===== config.mk =====
export PLATFORM = ihp-sg13g2
export DESIGN_NAME = mem_arbiter
export DESIGN_NICKNAME = d
export VERILOG_FILES = /design/src/rtl/rv32i_types.sv /design/src/rtl/mem_arbiter.sv
export SDC_FILE = /design/constraint.sdc
export NUM_CORES = 1
export LEC_CHECK = 0
export BUFFER_PORTS_ARGS = -buffer_cell sg13g2_buf_2
export CORE_ASPECT_RATIO = 2
export CORE_UTILIZATION = 40
export CTS_BUF_LIST = sg13g2_buf_4 sg13g2_buf_8
export DETAILED_ROUTE_END_ITERATION = 7
export PLACE_DENSITY = 0.75
export SLEW_MARGIN = 30
export SYNTH_ARGS = -nofsm -noshare
export SYNTH_HDL_FRONTEND = slang
export SYNTH_SLANG_ARGS = --single-unit
export TNS_END_PERCENT = 10

===== constraint.sdc =====
create_clock -name clk -period 2.54 [get_ports clk]
set_input_delay 0.508 -clock clk [delete_from_list [all_inputs] [get_ports clk]]
set_output_delay 0.508 -clock clk [all_outputs]
set_load 0.1 [all_outputs]

===== src/rtl/rv32i_types.sv =====
// ============================================================================
// Module      : rv32i_types
// Description : Shared enums and constants for the pipelined RV32I core.
// Revision    : 1.0
// ============================================================================
`default_nettype none

package rv32i_types;

  localparam int MASK_WIDTH = 4;

  typedef enum logic [1:0] {
    IDLE   = 2'd0,
    I_BUSY = 2'd1,
    D_BUSY = 2'd2
  } arb_state_t;

endpackage

`default_nettype wire


===== src/rtl/mem_arbiter.sv =====
// ============================================================================
// Module      : mem_arbiter
// Description : Round-robin arbiter sharing one memory port between IF and MEM.
// Revision    : 1.0
// ============================================================================
`default_nettype none

module mem_arbiter
  import rv32i_types::*;
#(
  parameter int ADDR_WIDTH = 32,
  parameter int DATA_WIDTH = 32
) (
  input  logic                  clk,
  input  logic                  rst,
  input  logic                  i_read,
  input  logic [ADDR_WIDTH-1:0] i_addr,
  output logic [DATA_WIDTH-1:0] i_rdata,
  output logic                  i_resp,
  input  logic                  d_read,
  input  logic                  d_write,
  input  logic [ADDR_WIDTH-1:0] d_addr,
  input  logic [DATA_WIDTH-1:0] d_wdata,
  input  logic [MASK_WIDTH-1:0] d_wmask,
  output logic [DATA_WIDTH-1:0] d_rdata,
  output logic                  d_resp,
  output logic                  mem_read,
  output logic                  mem_write,
  output logic [ADDR_WIDTH-1:0] mem_addr,
  output logic [DATA_WIDTH-1:0] mem_wdata,
  output logic [MASK_WIDTH-1:0] mem_wmask,
  input  logic [DATA_WIDTH-1:0] mem_rdata,
  input  logic                  mem_resp
);

  typedef struct packed {
    logic [ADDR_WIDTH-1:0] addr;
    logic [DATA_WIDTH-1:0] wdata;
    logic [MASK_WIDTH-1:0] wmask;
    logic                  is_write;
  } req_t;

  arb_state_t r_state;
  arb_state_t w_next;
  req_t       r_req;
  logic       r_last_d;
  logic       r_i_done;
  logic       r_d_done;
  logic       w_i_pend;
  logic       w_d_pend;
  logic       w_grant_i;
  logic       w_grant_d;

  // Done bits hide a request still held during its own response cycle.
  assign w_i_pend  = i_read && !r_i_done;
  assign w_d_pend  = (d_read || d_write) && !r_d_done;
  assign w_grant_i = (r_state == IDLE) && w_i_pend && (!w_d_pend || r_last_d);
  assign w_grant_d = (r_state == IDLE) && w_d_pend && !w_grant_i;

  always_ff @(posedge clk) begin
    if (!rst) begin
      r_state <= IDLE;
    end else begin
      r_state <= w_next;
    end
  end

  always_comb begin
    w_next = r_state;
    case (r_state)
      IDLE: begin
        if (w_grant_i) begin
          w_next = I_BUSY;
        end else if (w_grant_d) begin
          w_next = D_BUSY;
        end
      end
      I_BUSY:  if (mem_resp) w_next = IDLE;
      D_BUSY:  if (mem_resp) w_next = IDLE;
      default: w_next = IDLE;
    endcase
  end

  always_ff @(posedge clk) begin
    if (!rst) begin
      r_req    <= '0;
      r_last_d <= 1'b1;
      r_i_done <= 1'b0;
      r_d_done <= 1'b0;
    end else begin
      r_i_done <= (r_state == I_BUSY) && mem_resp;
      r_d_done <= (r_state == D_BUSY) && mem_resp;
      if (w_grant_i) begin
        r_req.addr     <= i_addr;
        r_req.wdata    <= '0;
        r_req.wmask    <= '0;
        r_req.is_write <= 1'b0;
        r_last_d       <= 1'b0;
      end else if (w_grant_d) begin
        r_req.addr     <= d_addr;
        r_req.wdata    <= d_wdata;
        r_req.wmask    <= d_wmask;
        r_req.is_write <= d_write;
        r_last_d       <= 1'b1;
      end
    end
  end

  // Gating by rst drops the strobe in the very cycle reset is applied.
  always_comb begin
    mem_read  = 1'b0;
    mem_write = 1'b0;
    mem_addr  = '0;
    mem_wdata = '0;
    mem_wmask = '0;
    i_resp    = 1'b0;
    i_rdata   = '0;
    d_resp    = 1'b0;
    d_rdata   = '0;
    if (rst) begin
      case (r_state)
        I_BUSY: begin
          mem_read = 1'b1;
          mem_addr = r_req.addr;
          if (mem_resp) begin
            i_resp  = 1'b1;
            i_rdata = mem_rdata;
          end
        end
        D_BUSY: begin
          mem_read  = !r_req.is_write;
          mem_write = r_req.is_write;
          mem_addr  = r_req.addr;
          mem_wdata = r_req.wdata;
          mem_wmask = r_req.wmask;
          if (mem_resp) begin
            d_resp  = 1'b1;
            d_rdata = mem_rdata;
          end
        end
        default: begin
        end
      endcase
    end
  end

  ERR_RW: assert property (@(posedge clk) disable iff (!rst) !(d_read && d_write));

endmodule

`default_nettype wire


==> results of run 1 <==
[kinds of logic (layout without fill, tap and decap cells)]
kind of cell | count (synthesis) | count (layout) | share of synthesized area (%)
other cells | 1 | 74 | 0.0880
compound gates | 107 | 107 | 14.6
simple gates | 297 | 297 | 32.4
buf+inv | 48 | 361 | 8.85
flops | 74 | 74 | 44.0
[layout by cell type, fill, tap and decap left out]
| cell type | Yosys | final |
|---|---|---|
| and2_1 | 137 | 137 |
| nor2b_2 | 1 | 1 |
| nor4_2 | 1 | 1 |
| nand2_2 | 10 | 10 |
| nand2b_1 | 4 | 4 |
| and3_2 | 1 | 1 |
| inv_2 | 1 | 1 |
| nor2_1 | 4 | 4 |
| nor2_2 | 2 | 2 |
| nand2_1 | 98 | 98 |
| buf_2 | 8 | 215 |
| dfrbpq_1 | 74 | 74 |
| inv_1 | 1 | 7 |
| a21oi_2 | 11 | 11 |
| buf_1 | 14 | 59 |
| nor3_2 | 1 | 1 |
| a22oi_1 | 1 | 1 |
| and3_1 | 32 | 32 |
| buf_16 | 1 | 62 |
| tiehi | 1 | 74 |
| a21oi_1 | 60 | 60 |
| or2_1 | 1 | 1 |
| o21ai_1 | 3 | 3 |
| buf_8 | 18 | 17 |
| nor3_1 | 3 | 3 |
| nor2b_1 | 2 | 2 |
| a221oi_1 | 32 | 32 |
[worst max-delay path, delay by kind of cell]
kind / cells / cell delay [ps]
and+or+nand+nor: 4 / 710
buffers and inverters: 4 / 490
[flip-flops by register name, indices dropped and copies added, names as in the netlist]
| signal | flops |
|---|---|
| r_req | 69 |
| r_last_d | 1 |
| r_d_done | 1 |
| r_i_done | 1 |
| r_state | 2 |
[area by class of cell]
class                           count  area (um^2)
Fill cell                        1009         6510
Timing Repair Buffer              336         5190
Sequential cell                    74         3630
Clock buffer                       17          401
Tie cell                           74          537
Multi-Input combinational cell    404         3880
Clock inverter                      6         32.7
Inverter                            2         12.7
[worst min path at each step]
stage               startpoint   endpoint  slack (ps)  depth (start not counted)
floorplan             r_req[1]   r_req[1]         270                          2
global placement     r_req[46]  r_req[46]         280                          2
detailed placement   r_req[47]  r_req[47]         290                          2
CTS                  r_req[47]  r_req[47]         300                          2
global route         r_req[58]  r_req[58]         310                          2
finish               r_req[24]  r_req[24]         300                          2
[layer usage]
metal	wire length (um)	vias up	global-route usage, %
Metal5	14	-	0
Metal4	680	2	0.0949
Metal3	10400	126	14.6
Metal2	13300	2146	26.5
Metal1	-	2523	-
[where the power goes]
group | internal, mW | switching, mW | total, mW
clock | 0.493 | 0.316 | 0.810
sequential | 1.77 | 0.0475 | 1.81
combinational | 0.334 | 0.562 | 0.896
total | 2.59 | 0.926 | 3.52
==> qor.csv, run 1 <==
stage;metric;value;unit
status;status;finished with violations;
status;violations;fanout limit;
floorplan;rows;53;
final_layout;drive_above_1_share;35.3;%
synthesis;synthTopCellsByArea;dfrbpq_1 (44%), and2_1 (15%), nand2_1 (8.6%);
synthesis;yosysMostFrequentCell;and2_1;
final_layout;stdcell_area;0.0137;mm^2
clocking;cts_resized;0;
floorplan;die_x;137;um
timing;drv_slew;0;
grt;grt-ovfl-total;0;
setup_path;start_kind;input pin;
timing;tns;0;ps
route;drt_iter0_drc;278;
route;firstDrtPassIters;4;
final_layout;areaGrowthSynthToFinish;66.0;%
synthesis;netlist_area;0.00824;mm^2
synthesis;ys.flop_type;dfrbpq_1;
route;ant_nets;0;
placement;io_buffers;273;
synthesis;yosysTopAreaCellShare;44.0;%
route;dr_total_vias;4797;
floorplan;io_pins;274;
route;wirelength;24400;um
setup_path;cp_slowest_cell;buf_1;
job;maxCapViolCount;0;
pwr;p_leak;550;nW
final_layout;final_cells;913;
clocking;clk_path_buf_depth;2;
synthesis;synth_cells;527;
setup_path;crit-reg2reg-launch;r_state[1];
setup_path;crit_fanout;8;
timing;relSlewSlack;83.1;%
floorplan;core_area;0.0202;mm^2
pwr;total_power;3.52;mW
grt;grtUsageTotal;10.0;%
synthesis;synth_cell_types;28;
placement;post-dp-hpwl;21400;um
setup_path;worstRegToRegCells;7;
timing;rsz0062_at_grt;no;
timing;holdWs;296;ps
timing;max_freq;450;MHz
clocking;postCtsSetupBuffers;0;
placement;globalplace.congestion;0.669;
pwr;powerDensity;257;mW/mm^2
placement;dpl_cell_area;0.0132;mm^2
placement;pre_cts_ws;294;ps
placement;place_inst;890;
clocking;cts.sinks;74;
timing;min_period;2220;ps
pwr;ir_worst_vdd;4.05;mV
worst_hold_path;hold_class;reg -> reg;
timing;setup_viol;0;
setup_path;crit_end;d_rdata[1];
setup_path;required;2030;ps
synthesis;ys_ff_latch;74;
setup_path;crit_type;in -> out;
synthesis;yosysSeqAreaShare;44.0;%
clocking;clock_latency;220;ps
grt;grt_pass1_wl;35800;um
clocking;cts_buffers;17;
setup_path;crit_chain;buf_2, inv_2, nor2_1, and2_1, and2_1, buf_1, and2_1, buf_16;
setup_path;r2r_setup_slack;840;ps
floorplan;n_tap_cell;0;
synthesis;synth_common_cells;and2_1 (137), nand2_1 (98), dfrbpq_1 (74);
setup_path;rr_endpoint;r_req[15];
clocking;clk_pin_slew;30;ps
timing;worst_slack;317;ps
setup_path;cp-startpoint;rst;
route;drc;0;
synthesis;yosys.area.top_type;dfrbpq_1;
floorplan;die_y;238;um
grt;antenna_found_initial;0;
final_layout;nNetsFinal;1047;
setup_path;arrival;1720;ps
timing;worst_pin_slew;425;ps
route;detail_route.wl_per_cell;26.7;um
clocking;cts_root_buf;buf_8;
clocking;tritoncts;done;
timing;hold_viol_final;0;
clocking;h-tree-depth;4;
floorplan;die-area;0.0325;mm^2
synthesis;yosysWarnings;1;
setup_path;cpMostUsedCell;and2_1;
clocking;ctsHoldBuffers;0;
setup_path;slowest_delay;250;ps
final_layout;final_core_util;67.7;%
timing;finalCritPeriodShare;87.5;%
route;drt-vias-per-instance;5.25;
timing;drv_fanout;1;
grt;grt_max_degree;17;
final_layout;num_antenna_cells;0;
setup_path;setup.worst_path.end_class;primary output;
grt;grt_pass1_vias;4772;
timing;clock_skew;4.02;ps
synthesis;synth_area_per_cell;15.6;um^2
floorplan;start_util;40.8;%
Note: power is estimated with default switching activity, not from simulation.
==> inputs of run 2 (changes only) <==
CTS_BUF_LIST = sg13g2_buf_16   (was sg13g2_buf_4 sg13g2_buf_8)
==> qor.csv, run 2 (synthesis gave the netlist of run 1 again) <==
stage;metric;value;unit
pwr;p_leak;541;nW
grt;grt_max_degree;17;
setup_path;crit-reg2reg-launch;r_state[1];
worst_hold_path;holdPathEnd;r_req[58];
setup_path;required;2030;ps
final_layout;regArea;0.00363;mm^2
clocking;clk_path_buf_depth;2;
setup_path;arrival;1710;ps
grt;grtUsageTotal;10.1;%
setup_path;rr_endpoint;r_req[15];
route;ant_nets;0;
route;drc;0;
floorplan;core_area;0.0202;mm^2
clocking;cts.sinks;74;
final_layout;largest_reg_flops;69;
clocking;tritoncts;done;
pwr;p_clk_share;33.4;%
floorplan;start_util;40.8;%
clocking;h-tree-depth;4;
route;drt_iter0_drc;279;
timing;relSlewSlack;82.4;%
timing;holdWs;295;ps
timing;tns;0;ps
setup_path;r2r_setup_slack;800;ps
timing;setup_viol;0;
setup_path;setup.worst_path.end_class;primary output;
job;maxCapViolCount;0;
grt;grt_pass1_vias;4792;
timing;clock_skew;4.22;ps
floorplan;die-area;0.0325;mm^2
final_layout;areaGrowthSynthToFinish;70.5;%
route;metal3_length;10500;um
setup_path;slowest_delay;250;ps
timing;hold_viol_final;0;
final_layout;num_antenna_cells;0;
route;wl_metal2;13400;um
grt;grt_pass1_wl;36100;um
final_layout;drive_above_1_share;35.3;%
route;dr_total_vias;4814;
placement;io_buffers;273;
route;wirelength;24500;um
clocking;ctsHoldBuffers;0;
setup_path;cp_top_family;simple AND/OR/NAND/NOR gates;
timing;drv_fanout;1;
clocking;clock_latency;210;ps
status;status;finished with violations;
route;firstDrtPassIters;4;
grt;antenna_found_initial;0;
floorplan;io_pins;274;
route;dr_wl_metal4;675;um
pwr;p_int;3.07;mW
setup_path;crit_fanout;8;
clocking;clk_pin_slew;20;ps
timing;finalCritPeriodShare;87.5;%
final_layout;multi_input_area;0.00388;mm^2
setup_path;worstRegToRegCells;7;
final_layout;nNetsFinal;1047;
setup_path;cp_slowest_cell;buf_1;
placement;post-dp-hpwl;21400;um
grt;grt-ovfl-total;0;
final_layout;final_common_cell;buf_2;
status;violations;fanout limit;
floorplan;die_x;137;um
pwr;switching_share;24.6;%
setup_path;crit_cells;8;
timing;rsz0062_at_grt;no;
setup_path;cpMostUsedCell;and2_1;
floorplan;n_tap_cell;0;
pwr;powerDensity;290;mW/mm^2
route;top_layer;Metal5;
setup_path;critical_path_buf_inv_count;4;
clocking;cts_root_buf;buf_16;
worst_hold_path;hold-path-cell-count;2;
clocking;cts_resized;0;
placement;globalplace.congestion;0.669;
worst_hold_path;hold_class;reg -> reg;
worst_hold_path;min_from;r_req[58];
pwr;ir_worst_vdd;4.23;mV
timing;min_period;2220;ps
timing;worst_pin_slew;440;ps
clocking;postCtsSetupBuffers;0;
clocking;cts_buffers;17;
setup_path;crit_chain;buf_2, inv_2, nor2_1, and2_1, and2_1, buf_1, and2_1, buf_16;
final_layout;top_register;r_req;
floorplan;die_y;238;um
pwr;seqPwrFrac;44.5;%
setup_path;crit_type;in -> out;
route;drt-vias-per-instance;5.27;
timing;drv_slew;0;
setup_path;start_kind;input pin;
final_layout;largestRegisters;r_req (69), r_state (2);
timing;max_freq;450;MHz
final_layout;final_cell_mix;buf_2 (215), and2_1 (137), nand2_1 (98);
floorplan;rows;53;
final_layout;fillCellCount;969;
final_layout;final_core_util;69.6;%
pwr;power.share.combinational;22.0;%
route;detail_route.wl_per_cell;26.9;um
pwr;p_sw;1.01;mW
## run 2: cell count changes in the layout (fill, tap and decap cells not counted)
cell / before / now
buf_16: 62 / 79
buf_8: 17 / 0
## run 2: worst max path at each step
stage          from     endpoint
2_1_floorplan   rst  d_rdata[22]
3_3_place_gp    rst  d_rdata[31]
3_5_place_dp    rst   d_rdata[1]
4_1_cts         rst   d_rdata[1]
5_1_grt         rst   d_rdata[1]
6_report        rst   d_rdata[1]
## run 2: layout make-up
type,count,share of cell area [%]
timing repair buffer,336,36.9
multi-input combinational,404,27.6
sequential,74,25.8
clock buffer,17,5.49
tie,74,3.82
clock inverter,6,0.232
inverter,2,0.0904
## run 2: metal layers
metal   global-route usage (%)  vias to the layer above
Metal5                       0                        -
Metal2                    26.7                     2155
Metal4                  0.0949                        2
Metal3                    14.6                      132
Metal1                       -                     2525
## run 2: per-stage QoR
step	total power, mW	area, um^2	instances	setup slack [ps]
after floorplan	2.48	8770	600	498
after detailed placement	2.73	13200	890	294
final	4.08	14100	913	318
after CTS	4.10	14100	913	286
after global placement	2.71	13200	890	331
after global routing	4.23	14100	913	178
## run 2: power by group through the flow
stage,Combinational [mW],Sequential [mW],Clock [mW]
CTS,0.904,1.82,1.38
global placement,0.887,1.82,0
global route,0.972,1.83,1.43
detailed placement,0.900,1.83,0
finish,0.899,1.82,1.36
floorplan,0.670,1.81,0
## run 2: tightest hold or removal path, stage by stage, from the launching register on
cell,delay (ps)
dfrbpq_1,170
nand2_1,30
a21oi_1,50
==> inputs of run 3 (changes only) <==
CTS_CLUSTER_DIAMETER = 150   (was unset)
PLACE_DENSITY = 0.71   (was 0.75)
==> qor.csv, run 3 (synthesis gave the netlist of run 1 again) <==
stage;metric;value;unit
status;status;finished with violations;
status;violations;fanout limit;
setup_path;r2r_setup_slack;940;ps
timing;setup_viol;0;
pwr;powerDensity;301;mW/mm^2
final_layout;areaGrowthSynthToFinish;63.5;%
pwr;p_int;3.06;mW
timing;clock_skew;8.55;ps
final_layout;drive_above_1_share;35.5;%
setup_path;start_kind;input pin;
grt;grt-ovfl-total;0;
final_layout;final_common_cell;buf_2;
grt;grt_pass1_vias;4970;
setup_path;cp_slowest_cell;and2_1;
route;metal3_length;10700;um
clocking;cts_root_buf;buf_16;
setup_path;crit_end;d_rdata[27];
floorplan;io_pins;274;
route;drt-vias-per-instance;5.38;
final_layout;num_antenna_cells;0;
route;firstDrtPassIters;4;
clocking;h-tree-depth;4;
route;drt_iter0_drc;321;
clocking;clock_latency;220;ps
timing;min_period;2250;ps
clocking;postCtsSetupBuffers;0;
timing;tns;0;ps
timing;drv_slew;0;
floorplan;die_y;238;um
final_layout;nNetsFinal;1045;
route;drc;0;
clocking;cts_buffers;17;
route;wirelength;24900;um
floorplan;start_util;40.8;%
pwr;ir_worst_vdd;3.33;mV
clocking;cts_resized;0;
grt;grt_pass1_wl;36800;um
setup_path;critical_path_buf_inv_count;5;
clocking;clk_path_buf_depth;2;
clocking;tritoncts;done;
final_layout;top_register;r_req;
clocking;cts.sinks;74;
pwr;p_clk_share;33.6;%
pwr;power.share.combinational;21.7;%
final_layout;largestRegisters;r_req (69), r_state (2);
job;maxCapViolCount;0;
floorplan;core_area;0.0202;mm^2
timing;drv_fanout;1;
setup_path;setup.worst_path.end_class;primary output;
timing;worst_pin_slew;322;ps
setup_path;crit-reg2reg-launch;r_state[1];
setup_path;slowest_delay;210;ps
grt;antenna_found_initial;0;
route;ant_nets;0;
timing;finalCritPeriodShare;88.5;%
floorplan;rows;53;
final_layout;largest_reg_flops;69;
placement;post-dp-hpwl;21800;um
floorplan;die-area;0.0325;mm^2
timing;max_freq;445;MHz
setup_path;cpMostUsedCell;and2_1;
clocking;ctsHoldBuffers;0;
pwr;switching_share;24.7;%
floorplan;die_x;137;um
pwr;p_leak;560;nW
route;wl_metal2;13400;um
timing;rsz0062_at_grt;no;
setup_path;worstRegToRegCells;6;
route;detail_route.wl_per_cell;27.4;um
setup_path;crit_fanout;8;
setup_path;crit_type;in -> out;
final_layout;final_cell_mix;buf_2 (230), and2_1 (137), nand2_1 (98);
clocking;clk_pin_slew;20;ps
setup_path;cp-startpoint;rst;
timing;holdWs;296;ps
route;dr_wl_metal4;829;um
placement;globalplace.congestion;0.705;
pwr;seqPwrFrac;44.7;%
placement;io_buffers;273;
pwr;p_sw;1.00;mW
worst_hold_path;hold_class;reg -> reg;
setup_path;arrival;1740;ps
grt;grt_max_degree;17;
grt;grtUsageTotal;10.4;%
floorplan;n_tap_cell;0;
setup_path;cp_top_family;simple AND/OR/NAND/NOR gates;
setup_path;crit_cells;9;
route;dr_total_vias;4897;
setup_path;required;2030;ps
timing;relSlewSlack;87.1;%
timing;hold_viol_final;0;
setup_path;rr_endpoint;r_req[22];
setup_path;crit_chain;buf_2, inv_2, nor2_1, and2_1, and2_1, buf_2, buf_1, and2_1, buf_16;
run 3: power by group through the flow:
| stage | Combinational [mW] | Clock (mW) | Sequential [mW] |
|---|---|---|---|
| after detailed placement | 0.881 | 0 | 1.83 |
| after global routing | 0.959 | 1.42 | 1.82 |
| after global placement | 0.857 | 0 | 1.82 |
| after floorplan | 0.670 | 0 | 1.81 |
| final | 0.882 | 1.36 | 1.81 |
| after CTS | 0.885 | 1.39 | 1.81 |
run 3: how the worst min path moves through the flow:
stage | start | endpoint | slack [ps] | cells past startpoint
floorplan | r_req[1] | r_req[1] | 270 | 2
global placement | r_req[2] | r_req[2] | 290 | 2
detailed placement | r_req[47] | r_req[47] | 290 | 2
CTS | r_req[47] | r_req[47] | 300 | 2
global route | r_req[36] | r_req[36] | 310 | 2
finish | r_req[47] | r_req[47] | 300 | 2
run 3: through the flow:
step           utilization (%)  worst slack, ps  instances  total power [mW]  cell area (um^2)
2_1_floorplan                -              498        600              2.48              8770
3_3_place_gp              62.8              378        888              2.68             12700
3_5_place_dp              62.8              285        888              2.71             12700
4_1_cts                   66.7              280        911              4.08             13500
5_1_grt                   66.7              182        911              4.21             13500
6_report                  66.7              293        911              4.06             13500
run 3: final cells by class:
cell class / instances / area [um^2]
Clock buffer: 17 / 771
Fill cell: 997 / 6720
Timing Repair Buffer: 334 / 4620
Tie cell: 74 / 537
Sequential cell: 74 / 3630
Multi-Input combinational cell: 404 / 3880
Clock inverter: 6 / 32.7
Inverter: 2 / 12.7
run 3: metal layers:
layer   share of wire (%)  vias up  GRT usage, %
Metal3                 43      157          15.1
Metal2                 54     2218          27.1
Metal5              0.040        -             0
Metal4                3.3        2         0.190
Metal1                  -     2520             -
run 3: worst reg2reg max path, stage delays in order, from the launching register on:
cell and delay (ps):
dfrbpq_1 240, nor4_2 280, nor2b_2 320, buf_1 210, buf_1 230, nand2_1 110, a21oi_1 80
